File: src/rtl/fifo_ext_if.sv
// fifo_ext_if: handshake/data bundle for fifo_ext.
//   master: producer/consumer side (drives wr_en, rd_en, din)
//   slave : FIFO side (drives dout, status flags, count, error pulses)
//   count is log2(data_length)+1 bits wide so it can hold 0..data_length.
interface fifo_ext_if #(
    parameter int data_width  = 8,
    parameter int data_length = 16
);
    localparam int CW = $clog2(data_length) + 1;

    logic                  wr_en;
    logic                  rd_en;
    logic [data_width-1:0] din;
    logic [data_width-1:0] dout;
    logic                  empty;
    logic                  full;
    logic                  almost_empty;
    logic                  almost_full;
    logic [CW-1:0]         count;
    logic                  overflow;
    logic                  underflow;

    modport master (
        output wr_en, rd_en, din,
        input  dout, empty, full, almost_empty, almost_full, count, overflow, underflow
    );

    modport slave (
        input  wr_en, rd_en, din,
        output dout, empty, full, almost_empty, almost_full, count, overflow, underflow
    );
endinterface

File: src/rtl/fifo_ext.sv
// fifo_ext: single-clock circular-buffer FIFO with status flags and
// overflow/underflow pulses.
//   clk  : rising-edge clock
//   rst  : synchronous active-high reset (wins over wr_en/rd_en)
//   bus  : fifo_ext_if.slave
//          wr_en/din   - write request and data
//          rd_en       - pop request
//          dout        - registered read data (fwft=0) or head word (fwft=1)
//          empty/full/almost_empty/almost_full - decoded from count
//          count       - words stored, 0..data_length
//          overflow    - one-cycle pulse after a rejected write
//          underflow   - one-cycle pulse after a rejected read
module fifo_ext #(
    parameter int data_width    = 8,
    parameter int data_length   = 16,
    parameter int afull_thresh  = 14,
    parameter int aempty_thresh = 2,
    parameter bit fwft          = 1'b0
) (
    input  logic       clk,
    input  logic       rst,
    fifo_ext_if.slave  bus
);
    localparam int AW = $clog2(data_length);
    localparam int CW = AW + 1;
    localparam logic [CW-1:0] FULL_CNT  = CW'(data_length);
    localparam logic [CW-1:0] AFULL_CNT = CW'(afull_thresh);
    localparam logic [CW-1:0] AEMPTY_CNT = CW'(aempty_thresh);

    logic [data_width-1:0] mem [data_length];
    logic [AW-1:0]         wptr, rptr;
    logic [CW-1:0]         cnt;
    logic                  ovf, udf;
    logic                  is_empty, is_full;
    logic                  rd_ok, wr_ok;

    assign is_empty = (cnt == '0);
    assign is_full  = (cnt == FULL_CNT);

    // A write into a full FIFO is only legal when a pop frees the slot in
    // the same cycle; a pop from empty is never legal (no read-through).
    assign rd_ok = bus.rd_en && !is_empty;
    assign wr_ok = bus.wr_en && (!is_full || rd_ok);

    // Storage is not cleared on reset: reset zeroes count, so stale words
    // are unreachable until overwritten.
    always_ff @(posedge clk) begin
        if (!rst && wr_ok)
            mem[wptr] <= bus.din;
    end

    // Pointers wrap naturally since data_length is a power of two.
    always_ff @(posedge clk) begin
        if (rst) begin
            wptr <= '0;
            rptr <= '0;
            cnt  <= '0;
            ovf  <= 1'b0;
            udf  <= 1'b0;
        end else begin
            if (wr_ok) wptr <= wptr + 1'b1;
            if (rd_ok) rptr <= rptr + 1'b1;
            if (wr_ok && !rd_ok)      cnt <= cnt + 1'b1;
            else if (rd_ok && !wr_ok) cnt <= cnt - 1'b1;
            ovf <= bus.wr_en && !wr_ok;
            udf <= bus.rd_en && is_empty;
        end
    end

    generate
        if (fwft) begin : g_fwft
            // Head word shown directly; undefined content while empty.
            assign bus.dout = mem[rptr];
        end else begin : g_reg
            logic [data_width-1:0] dout_r;
            always_ff @(posedge clk) begin
                if (rst)        dout_r <= '0;
                else if (rd_ok) dout_r <= mem[rptr];
            end
            assign bus.dout = dout_r;
        end
    endgenerate

    assign bus.count        = cnt;
    assign bus.empty        = is_empty;
    assign bus.full         = is_full;
    assign bus.almost_empty = (cnt <= AEMPTY_CNT);
    assign bus.almost_full  = (cnt >= AFULL_CNT);
    assign bus.overflow     = ovf;
    assign bus.underflow    = udf;
endmodule

File: src/flat_wrapper.sv
// flat-port wrapper written by rule: the top's interface ports become plain ports
module fifo_ext_flat 
#(
    parameter int data_width    = 8,
    parameter int data_length   = 16,
    parameter int afull_thresh  = 14,
    parameter int aempty_thresh = 2,
    parameter bit fwft          = 1'b0
)
  (clk, rst, bus_wr_en, bus_rd_en, bus_din, bus_dout, bus_empty, bus_full, bus_almost_empty, bus_almost_full, bus_count, bus_overflow, bus_underflow);
  fifo_ext_if #(.data_width(data_width), .data_length(data_length)) bus_i ();
  input  logic clk;
  input  logic rst;
  input wire logic [$bits(bus_i.wr_en)-1:0] bus_wr_en;
  input wire logic [$bits(bus_i.rd_en)-1:0] bus_rd_en;
  input wire logic [$bits(bus_i.din)-1:0] bus_din;
  output wire logic [$bits(bus_i.dout)-1:0] bus_dout;
  output wire logic [$bits(bus_i.empty)-1:0] bus_empty;
  output wire logic [$bits(bus_i.full)-1:0] bus_full;
  output wire logic [$bits(bus_i.almost_empty)-1:0] bus_almost_empty;
  output wire logic [$bits(bus_i.almost_full)-1:0] bus_almost_full;
  output wire logic [$bits(bus_i.count)-1:0] bus_count;
  output wire logic [$bits(bus_i.overflow)-1:0] bus_overflow;
  output wire logic [$bits(bus_i.underflow)-1:0] bus_underflow;
  assign bus_i.wr_en = bus_wr_en;
  assign bus_i.rd_en = bus_rd_en;
  assign bus_i.din = bus_din;
  assign bus_dout = bus_i.dout;
  assign bus_empty = bus_i.empty;
  assign bus_full = bus_i.full;
  assign bus_almost_empty = bus_i.almost_empty;
  assign bus_almost_full = bus_i.almost_full;
  assign bus_count = bus_i.count;
  assign bus_overflow = bus_i.overflow;
  assign bus_underflow = bus_i.underflow;
  fifo_ext #(.data_width(data_width), .data_length(data_length), .afull_thresh(afull_thresh), .aempty_thresh(aempty_thresh), .fwft(fwft)) u_core (.clk(clk), .rst(rst), .bus(bus_i));
endmodule
File: config.mk
export PLATFORM = asap7
export DESIGN_NAME = fifo_ext_flat
export DESIGN_NICKNAME = d
export VERILOG_FILES = /design/src/rtl/fifo_ext_if.sv /design/src/rtl/fifo_ext.sv /design/src/flat_wrapper.sv
export SDC_FILE = /design/constraint.sdc
export NUM_CORES = 1
export LEC_CHECK = 0
export BUFFER_PORTS_ARGS = -buffer_cell BUFx2_ASAP7_75t_R
export CORE_ASPECT_RATIO = 2
export CORE_MARGIN = 1
export CORE_UTILIZATION = 40
export CORNER = TC
export DETAILED_ROUTE_END_ITERATION = 16
export PLACE_DENSITY = 0.58
export SYNTH_ARGS = -nofsm -noshare
export SYNTH_HDL_FRONTEND = slang
export SYNTH_SLANG_ARGS = --single-unit
File: constraint.sdc
# times in ps, capacitances in fF
create_clock -name clk -period 810 [get_ports clk]
set_clock_uncertainty 20 [all_clocks]
set_input_delay 81 -clock clk [delete_from_list [all_inputs] [get_ports clk]]
set_output_delay 81 -clock clk [all_outputs]
set_load 1 [all_outputs]
[Word-level counts from Yosys, hierarchy flattened]
Memory sizes are Yosys's and may differ from the RTL's. A register that Yosys moved wholly into a read port is not among the register bits.
Cells that the tools add are included.
Word-level totals
  memories: 1
  register bits after elaboration: 15
  memory bits (writable): 128
  word-level logic and storage cells: 32
  output and inout port bits: 19
  input bits: 12
Cells by class
  reductions and logical operators: 15
  magnitude comparators: 2
  add/sub/neg operators: 4
  equality and inequality tests: 1
  muxes and demuxes: 4
Memories
  u_core.mem: depth 16, width 8, rd ports 1, clocked after memory_dff 1, wr ports 1, line fifo_ext.sv:30  | logic [data_width-1:0] mem [data_length];
Operators with widths (count)
  two-way mux 5 bit: 2
  adder 4 x 1 -> 4 bit (second input constant): 2
  logical AND 1 bit: 7
  adder 5 x 1 -> 5 bit (second input constant): 1
  equality test 5 bit (second input constant): 1
  >= comparator 5 x 4 -> 1 bit (second input constant): 1
  <= comparator 5 x 2 -> 1 bit (second input constant): 1
  logical NOT 1 bit: 5
  logical NOT 5 bit: 1
  subtractor 5 x 1 -> 5 bit (second input constant): 1
  two-way mux 1 bit: 2
  nonzero test 2 bit: 1
  logical OR 1 bit: 1

[Logic depth before layout (Yosys ltp)]
Gate-level depths: netlist of the first run.
  depth after elaboration: 9
  depth in mapped cells: 12
  depth with buffers taken out: 11

[Worst setup path before layout of the first run]
No wires, ideal clock.
  path type: register to register
  from: register u_core.cnt[1], in the netlist u_core.bus.count[1]
  to: register u_core.cnt[3], in the netlist u_core.bus.count[3]
  stages on the path, launching flop included: 13
  setup slack: 378.2 ps
  library setup time: 17.3 ps
  buffers on the path: 1
  required time: 772.7 ps
  arrival time: 394.5 ps
  clock period less this slack: 431.8 ps
  cell sequence: DFFHQNx1 -> AND5x2 -> NOR2x1 -> BUFx2 -> OR2x2 -> INVx1 -> FAx1 -> FAx1 -> INVx1 -> OAI21x1 -> OA22x2 -> XNOR2x2 -> AND2x2
Between the ends
  cells in the longest elaborated chain, start to end: 8
  elaborated cells on any way between the ends: 16
  those cells by class: 2 x add/sub; 1 x eq/ne; 2 x mux; 11 x reduce/logical
RTL lines
  from (decl): line fifo_ext.sv:32  | logic [CW-1:0] cnt;
  from (signal assigned): line fifo_ext.sv:63  | if (wr_ok && !rd_ok) cnt <= cnt + 1'b1;
  from (signal assigned): line fifo_ext.sv:64  | else if (rd_ok && !wr_ok) cnt <= cnt - 1'b1;
  logical NOT 5 bit (*): line fifo_ext.sv:37  | assign is_empty = (cnt == '0);
  named net bus_empty: line flat_wrapper.sv:18  | output wire logic [$bits(bus_i.empty)-1:0] bus_empty;
  logical NOT 1 bit (*): line fifo_ext.sv:42  | assign rd_ok = bus.rd_en && !is_empty;
  logical AND 1 bit (*): line fifo_ext.sv:42
  logical OR 1 bit: line fifo_ext.sv:43  | assign wr_ok = bus.wr_en && (!is_full || rd_ok);
  logical AND 1 bit: line fifo_ext.sv:43
  logical NOT 1 bit: line fifo_ext.sv:64
  logical AND 1 bit: line fifo_ext.sv:64
  nonzero test 2 bit (no source line)
Mark *: on every way through the listed nets, which the timed path passes. The rest lies on a longest branch. The select of a mux whose other input is x is not followed.
A chain may end at the register's enable or synchronous reset.

[Worst setup path in the final report of the first run]
  from: register u_core.cnt[1], in the netlist u_core.bus.count[1]
  to: register u_core.cnt[3], in the netlist u_core.bus.count[3]
Between the ends
  cells in the longest elaborated chain, start to end: 8
  elaborated cells on any way between the ends: 16
  those cells by class: 2 x add/sub; 1 x eq/ne; 2 x mux; 11 x reduce/logical
RTL lines
  parallel branches: the longest is 8 deep, another holds subtractor 5 x 1 -> 5 bit
Several ways; the timed one is not identified. The select of a mux whose other input is x is not followed.

==> flow_metrics.tcl, run 1 <==
set metrics [dict create \
    drt_iter0_markers 150 \
    numClockSinks 151 \
    antenna_left 0 \
    hold_depth 2 \
    hold-worst-slack_ps 7.12 \
    drt-wirelength-per-cell_um 2.17 \
    worstMarginPinSlew_ps 181 \
    reg2regPathDepth 11 \
    syn-num-nets 826 \
    setup_tns_ps 0 \
    first_pass_iters 4 \
    status "completed" \
    wl_m3_mm 1.19 \
    fin_nets 809 \
    syn_avg_cell_area_um2 0.133 \
    whs_endpoint "u_core.bus.underflow$_SDFF_PP0_" \
    maxCapViolations 0 \
    slew_violations 0 \
    end_kind "flop" \
    grt_pass1_wl_mm 3.31 \
    pre_cts_ws_ps 347 \
    io_pins 31 \
    finalHoldViolCount 0 \
    rows 85 \
    max-vdd-ir-drop_mv 1.97 \
    slew_headroom_pct 43.5 \
    rr_startpoint "u_core.bus.count[1]$_SDFFE_PP0P_" \
    io_buffers 30 \
    rsz0062_at_grt "no" \
    cts_buffers 17 \
    wl_m2_um 780 \
    place_congestion 0.535 \
    num_vias 6717 \
    htreeDepth 4 \
    hp-start "bus_rd_en" \
    critPathMaxFanout 13 \
    netlist_area_um2 108 \
    fill_cells 1354 \
    core_area_um2 265 \
    hold_class "primary input to flop" \
    clk_pin_slew_ps 13 \
    synthTopCellsByArea "DFFHQNx1 (41%), NAND2x1 (11%), OA21x2 (8.6%)" \
    multi_input_area_um2 51.8 \
    yosysTopAreaCell "DFFHQNx1" \
    root_buffer "BUFx8" \
    r2r-end "u_core.bus.count[3]$_SDFFE_PP0P_" \
    synth-seq-cells 151 \
    fin_crit_sh_pct 56.7 \
    syn_inst 812 \
    insertion_delay_ps 80 \
    start_util_pct 40.6 \
    drt-total-wl_mm 2.12 \
    die_y_um 25.2 \
    place_hpwl_mm 1.46 \
    finalPower_uw 819 \
    ys_warn_count 1 \
    dieArea_um2 343 \
    p_per_area_nw_per_um2 7190 \
    critPathLaunchType "flop" \
    grt.overflow.total 0 \
    regArea_um2 44.1 \
    cts_resized 0 \
    grt_pass1_vias 6112 \
    clockBufferDepth 2 \
    die_w_um 13.6 \
    wl_m4_um 106 \
    max_freq_mhz 2180 \
    antenna_cells 0 \
    cts_setup_buffers 0 \
    crit_type "flop to flop" \
    ys_types 39 \
    cts_tree "built" \
    r2r_slack_ps 351 \
    track_usage_pct 7.89 \
    final_layout_size_suffix_gt1_share_pct 35.3 \
    final.setup.worst_slack_ps 351 \
    setup-violations-final 0 \
    leakage_uw 0.102 \
    syn2layout_area_growth_pct 5.71 \
    critPathRequiredTime_ps 854 \
    crit_arrival_ps 503 \
    yosysTopAreaCellShare_pct 40.9 \
    yosysSeqAreaShare_pct 40.9 \
    period_needed_ps 459 \
    grt_max_degree 40 \
    fin_util_pct 42.9 \
    ctsHoldBuffers 0 \
    drcViolationCount 0 \
    viasPerCell 6.87 \
]
[where the power goes]
group / internal, uW / switching (uW) / total, uW
logic: 125 / 98.7 / 223
clock network: 176 / 96.8 / 272
registers: 283 / 39.9 / 323
total: 583 / 235 / 819
[worst max-delay path by stage]
stage | start | endpoint | slack, ps | cells after the start
detailed placement | u_core.bus.count[1]$_SDFFE_PP0P_ | u_core.bus.count[3]$_SDFFE_PP0P_ | 347 | 11
global route | u_core.bus.count[1]$_SDFFE_PP0P_ | u_core.bus.count[3]$_SDFFE_PP0P_ | 335 | 11
global placement | u_core.bus.count[1]$_SDFFE_PP0P_ | u_core.bus.count[3]$_SDFFE_PP0P_ | 353 | 11
floorplan | u_core.bus.count[1]$_SDFFE_PP0P_ | u_core.bus.count[3]$_SDFFE_PP0P_ | 378 | 12
CTS | u_core.bus.count[1]$_SDFFE_PP0P_ | u_core.bus.count[3]$_SDFFE_PP0P_ | 349 | 11
finish | u_core.bus.count[1]$_SDFFE_PP0P_ | u_core.bus.count[3]$_SDFFE_PP0P_ | 351 | 11
[worst max-delay path: stages (launching register included)]
cell	delay (ps)
DFFHQNx1	78
AND5x2	50
NOR2x1	52
OR2x2	44
INVx1	13
FAx1	42
FAx1	32
INVx1	24
OAI21x1	14
OA22x2	26
XNOR2x2	28
AND2x2	19
[cell families (layout without fill, tap and decap cells)]
group	count (synthesis)	in the layout	share of synthesized area, %
simple gates	274	274	23.3
xor+xnor	5	5	0.758
buf+inv	145	141	11.0
compound gates	235	235	23.7
flops	151	151	40.9
fa+ha+maj	2	2	0.379
[metal layers]
layer,global-route usage (%),share of wire [%],vias up
M7,0,0,-
M6,0,0,0
M5,2.40,2.3,0
M4,1.73,5.0,34
M3,17.8,56,241
M2,16.0,37,3762
M1,-,-,2680
[area by class of cell]
class / instances / area share (%)
Sequential cell: 151 / 38.7
Tap cell: 170 / 4.35
Multi-Input combinational cell: 516 / 45.5
Clock buffer: 27 / 5.97
Inverter: 77 / 3.09
Clock inverter: 5 / 0.346
Timing Repair Buffer: 32 / 2.07
[sequential cells by signal (all words and copies together), names as in the netlist]
register / flops
u_core.wptr: 4
u_core.bus.dout: 8
u_core.bus.overflow: 1
u_core.bus.underflow: 1
u_core.rptr: 4
u_core.bus.count: 5
u_core.mem: 128
[cell usage after synthesis (all sizes together)]
library cell    n
AND2           32
AND3           10
AND4            7
AND5            1
AO21           62
AO221           4
AO31            1
AOI21           1
AOI211          1
AOI221          8
BUF            68
DFFHQN        151
FA              2
INV            77
NAND2         147
NOR2           34
OA21           91
OA211          56
OA22            1
OA33            6
OAI21           4
OR2             5
OR3            23
OR4            14
OR5             1
XNOR2           5
[cell usage in the layout (no fill, tap or decap), types with 2 or more instances in the layout]
cell,instances
OA211x2,56
FAx1,2
BUFx2,34
OR2x2,5
AND3x1,8
OR3x1,22
AO21x1,62
OR4x2,2
DFFHQNx1,149
BUFx3,2
BUFx10,2
INVx1,69
AND3x2,2
OAI21x1,4
NAND2x1,139
DFFHQNx2,2
XNOR2x2,4
OA33x2,6
AO221x1,4
BUFx16f,16
NOR2x1,34
OR4x1,12
AOI221x1,8
OA21x2,91
BUFx4f,3
INVx3,6
AND2x2,32
AND4x1,6
INVx2,6
NAND2x2,8
[stage by stage]
stage               cells  instance area, um2
floorplan             812                 108
global placement      946                 107
detailed placement    946                 107
CTS                   978                 114
global route          978                 114
finish                978                 114
Power figures use the tool's default switching activity.
==> inputs of run 2 (changes only) <==
--- a/config.mk
+++ b/config.mk
@@ -11,7 +11,7 @@
 export CORE_UTILIZATION = 40
 export CORNER = TC
 export DETAILED_ROUTE_END_ITERATION = 16
-export PLACE_DENSITY = 0.58
+export PLACE_DENSITY = 0.6
 export SYNTH_ARGS = -nofsm -noshare
 export SYNTH_HDL_FRONTEND = slang
 export SYNTH_SLANG_ARGS = --single-unit
==> constraint.sdc (replaced) <==
# times in ps, capacitances in fF
create_clock -name clk -period 390 [get_ports clk]
set_clock_uncertainty 20 [all_clocks]
set_input_delay 39 -clock clk [delete_from_list [all_inputs] [get_ports clk]]
set_output_delay 39 -clock clk [all_outputs]
set_load 1 [all_outputs]
==> run 2 against run 1 <==
  * Total power up 120%
  * Routed wire length is 0.80% higher
  * Global-route usage grew 0.055 points
  * Final area grew 5.1%
  * Critical path type unchanged
  * Largest cell class unchanged
  * Largest power group is now the clock network
  * Highest routed layer unchanged
==> flow_metrics.tcl, run 2 (synthesized netlist as in run 1, its figures left out) <==
set metrics [dict create \
    grt_max_degree 53 \
    drt-total-wl_mm 2.14 \
    critPathRequiredTime_ps 442 \
    antenna_left 0 \
    dpl_cell_area_um2 110 \
    root_buffer "BUFx8" \
    cts_setup_buffers 0 \
    insertion_delay_ps 83 \
    rr_startpoint "u_core.bus.count[0]$_SDFFE_PP0P_" \
    clockBufferDepth 2 \
    whs_endpoint "u_core.mem[14][7]$_DFFE_PP_" \
    reg2regPathDepth 11 \
    final_layout_size_suffix_gt1_share_pct 39.3 \
    fin_crit_sh_pct 97.2 \
    regMostFlops "u_core.mem" \
    rsz0062_at_grt "no" \
    cts_tree "built" \
    drcViolationCount 0 \
    r2r_slack_ps 11 \
    die_w_um 13.6 \
    cts_resized 0 \
    clk_pin_slew_ps 14 \
    finalHoldViolCount 0 \
    grt.overflow.total 0 \
    place_congestion 0.549 \
    crit_arrival_ps 431 \
    cts_buffers 17 \
    period_needed_ps 379 \
    worstMarginPinSlew_ps 92.7 \
    fill_cells 1299 \
    leakage_uw 0.112 \
    r2r-end "u_core.bus.count[3]$_SDFFE_PP0P_" \
    antenna_cells 0 \
    drt-wirelength-per-cell_um 2.08 \
    hold_depth 3 \
    hp-start "bus_din[7]" \
    fin_nets 858 \
    max_freq_mhz 2640 \
    place_hpwl_mm 1.49 \
    crit_type "flop to flop" \
    p_per_area_nw_per_um2 15200 \
    dieArea_um2 343 \
    layout_common_cells "DFFHQNx1 (148), NAND2x1 (139), OA21x2 (91)" \
    status "completed" \
    start_util_pct 40.6 \
    die_y_um 25.2 \
    first_pass_iters 3 \
    track_usage_pct 7.94 \
    grt_pass1_vias 6309 \
    htreeDepth 4 \
    rows 85 \
    io_buffers 30 \
    syn2layout_area_growth_pct 11.1 \
    core_area_um2 265 \
    largest_register_ffs 128 \
    max-vdd-ir-drop_mv 4.13 \
    design_area_um2 120 \
    critPathMaxFanout 4 \
    slew_violations 0 \
    setup-violations-final 0 \
    drt_iter0_markers 177 \
    critPathLaunchType "flop" \
    maxCapViolations 0 \
    slew_headroom_pct 71.0 \
    viasPerCell 6.76 \
    grt_pass1_wl_mm 3.33 \
    numClockSinks 151 \
    io_pins 31 \
    num_vias 6945 \
    end_kind "flop" \
    finalPower_uw 1820 \
    final_common_cell "DFFHQNx1" \
    hold_class "primary input to flop" \
]
==> run 2: layout make-up <==
type	count	area, um2	area share, %
Multi-Input combinational cell	516	51.8	43.3
Sequential cell	151	44.1	36.9
Clock buffer	29	8.02	6.70
Timing Repair Buffer	81	6.87	5.74
Tap cell	170	4.96	4.14
Inverter	77	3.53	2.95
Clock inverter	3	0.335	0.280
==> run 2: through the flow <==
step | hold WS [ps] | utilization (%) | setup TNS [ps] | setup slack [ps] | std cells
2_1_floorplan | 20.9 | - | -19.4 | -19.4 | 812
3_3_place_gp | 31.8 | 41.5 | 0 | 9.86 | 978
3_5_place_dp | 32.1 | 41.5 | 0 | 5.10 | 978
4_1_cts | 1.25 | 45.1 | 0 | 8.73 | 1027
5_1_grt | 3.43 | 45.1 | 0 | 0.654 | 1027
6_report | 2.73 | 45.1 | 0 | 10.9 | 1027
==> run 2: worst max-delay path, cell delays in order, from the launching register on <==
cell,delay (ps)
DFFHQNx1,66
AND4x2,48
AO31x2,24
OR2x2,25
INVx2,9
FAx1,36
FAx1,32
INVx1,21
OAI21x1,13
OA22x2,26
XNOR2x2,28
AND2x2,19
==> run 2: metal layers <==
metal  wire, um  up-vias  track usage [%]  share of wire, %
M3         1190      208             17.8                56
M4          105       30             2.01               4.9
M5           39        0             2.21               1.8
M1            -     2778                -                 -
M7            0        -                0                 0
M2          806     3929             16.2                38
M6            0        0                0                 0
==> run 2: worst max-delay path by stage <==
stage,start,endpoint
after floorplan,u_core.bus.count[2]$_SDFFE_PP0P_,u_core.bus.count[3]$_SDFFE_PP0P_
after global placement,u_core.bus.count[0]$_SDFFE_PP0P_,u_core.bus.count[3]$_SDFFE_PP0P_
after detailed placement,u_core.bus.count[0]$_SDFFE_PP0P_,u_core.bus.count[3]$_SDFFE_PP0P_
after CTS,u_core.bus.count[0]$_SDFFE_PP0P_,u_core.bus.count[3]$_SDFFE_PP0P_
after global routing,u_core.bus.count[0]$_SDFFE_PP0P_,u_core.bus.count[3]$_SDFFE_PP0P_
final,u_core.bus.count[0]$_SDFFE_PP0P_,u_core.bus.count[3]$_SDFFE_PP0P_
==> run 2: what timing repair did <==
action | 4_1_cts | 5_1_grt
hold buffers | 17 | 0
setup endpoints to repair | 0 | 1
endpoints found under the hold margin | 137 | 0
==> run 2: power breakdown <==
group	internal (uW)	switching (uW)
Sequential	588	53.3
Clock	437	210
Combinational	287	243
==> inputs of run 3 (changes only) <==
==> constraint.sdc (replaced) <==
# times in ps, capacitances in fF
create_clock -name clk -period 390 [get_ports clk]
set_clock_uncertainty 20 [all_clocks]
set_input_delay 39 -clock clk [delete_from_list [all_inputs] [get_ports clk]]
set_output_delay 39 -clock clk [all_outputs]
set_load 0.5 [all_outputs]
==> run 3 against run 2 <==
  * Cell count about the same
  * Die area unchanged
  * Sequential share of layout area up 0.24 points
  * Flip-flop and latch count unchanged
  * Non-clock buffer count up 1
  * Sequential power about the same
  * Via count up 0.13%
==> flow_metrics.tcl, run 3 (synthesized netlist as in run 1, its figures left out) <==
set metrics [dict create \
    max_freq_mhz 2680 \
    period_needed_ps 373 \
    post-place-cells 978 \
    hold_depth 3 \
    critPathRequiredTime_ps 437 \
    cts_tree "built" \
    first_pass_iters 4 \
    grt.overflow.total 0 \
    fin_nets 859 \
    clock_power_share_pct 33.5 \
    grt_pass1_vias 6363 \
    place_congestion 0.542 \
    antenna_left 0 \
    htreeDepth 4 \
    hold_class "primary input to flop" \
    die_w_um 13.6 \
    insertion_delay_ps 80 \
    p_switching_uw 504 \
    track_usage_pct 7.88 \
    p_sw_share_pct 28.5 \
    start_util_pct 40.6 \
    rsz0062_at_grt "no" \
    clk_pin_slew_ps 13 \
    fin_crit_sh_pct 95.7 \
    layout_common_cells "DFFHQNx1 (148), NAND2x1 (139), OA21x2 (91)" \
    fin_util_pct 44.8 \
    drcViolationCount 0 \
    critPathMaxFanout 4 \
    root_buffer "BUFx8" \
    leakage_uw 0.111 \
    maxCapViolations 0 \
    rows 85 \
    reg2regPathDepth 11 \
    clockBufferDepth 2 \
    slew_violations 0 \
    regMostFlops "u_core.mem" \
    cts_buffers 17 \
    grt_pass1_wl_mm 3.32 \
    num_vias 6954 \
    power_frac_comb_pct 30.2 \
    die_y_um 25.2 \
    numClockSinks 151 \
    drt-total-wl_mm 2.14 \
    finalHoldViolCount 0 \
    drt_iter0_markers 110 \
    dieArea_um2 343 \
    final_layout_size_suffix_gt1_share_pct 39.4 \
    cts_setup_buffers 0 \
    final_common_cell "DFFHQNx1" \
    final_cells 1028 \
    grt_max_degree 73 \
    crit_type "flop to flop" \
    slew_headroom_pct 63.0 \
    crit_arrival_ps 420 \
    critPathLaunchType "flop" \
    p_int_uw 1260 \
    end_kind "flop" \
    core_area_um2 265 \
    place_hpwl_mm 1.49 \
    syn2layout_area_growth_pct 10.4 \
    io_pins 31 \
    p_per_area_nw_per_um2 14900 \
    antenna_cells 0 \
    io_buffers 30 \
    status "completed" \
    viasPerCell 6.76 \
    largest_register_ffs 128 \
    worstMarginPinSlew_ps 119 \
    max-vdd-ir-drop_mv 4.10 \
    setup-violations-final 0 \
    drt-wirelength-per-cell_um 2.08 \
    p_seq_share_pct 36.3 \
]
==> run 3: final timing paths <==
kind,from,end,slack [ps]
max reg2reg,u_core.bus.count[2]$_SDFFE_PP0P_,u_core.bus.count[3]$_SDFFE_PP0P_,17
max,u_core.bus.count[2]$_SDFFE_PP0P_,u_core.bus.count[3]$_SDFFE_PP0P_,17
min,bus_din[1],u_core.mem[2][1]$_DFFE_PP_,7
min reg2reg,u_core.mem[5][5]$_DFFE_PP_,u_core.mem[5][5]$_DFFE_PP_,32
==> run 3: final cells by class <==
type | count | area (um2)
Inverter | 77 | 3.53
Sequential cell | 151 | 44.1
Clock inverter | 7 | 0.612
Multi-Input combinational cell | 516 | 51.8
Timing Repair Buffer | 82 | 6.88
Fill cell | 1313 | 146
Clock buffer | 25 | 6.97
Tap cell | 170 | 4.96
==> run 3: routing by layer <==
metal / GRT usage [%] / wire (um)
M2: 15.7 / 784
M3: 18.1 / 1210
M4: 1.99 / 107
M5: 1.94 / 34
M6: 0 / 0
M7: 0 / 0
==> run 3: repair_timing <==
action | in CTS | in global routing
endpoints found under the hold margin | 137 | 0
hold buffers | 18 | 0
gates resized for setup | 0 | 0
==> run 3: through the flow <==
stage	cell area (um2)	setup slack (ps)	setup TNS (ps)	total power [uW]	hold slack [ps]
2_1_floorplan	108	-18.5	-18.5	1100	20.9
3_3_place_gp	110	14.8	0	1180	31.8
3_5_place_dp	110	12.3	0	1180	32.3
4_1_cts	119	15.7	0	1770	3.08
5_1_grt	119	5.61	0	1810	4.94
6_report	119	16.6	0	1770	6.66
==> run 3: power groups by stage <==
stage / Sequential (uW) / Clock, uW / Combinational (uW)
2_1_floorplan: 651 / 0 / 446
3_3_place_gp: 652 / 0 / 527
3_5_place_dp: 652 / 0 / 528
4_1_cts: 640 / 597 / 536
5_1_grt: 644 / 610 / 559
6_report: 640 / 592 / 533
==> run 3: critical path, cell delays in order, from the launching register on <==
cell      delay [ps]
DFFHQNx1          63
AND4x2            45
AO31x2            24
OR2x2             25
INVx2             10
FAx1              37
FAx1              31
INVx1             21
OAI21x1           13
OA22x2            26
XNOR2x2           28
AND2x2            19
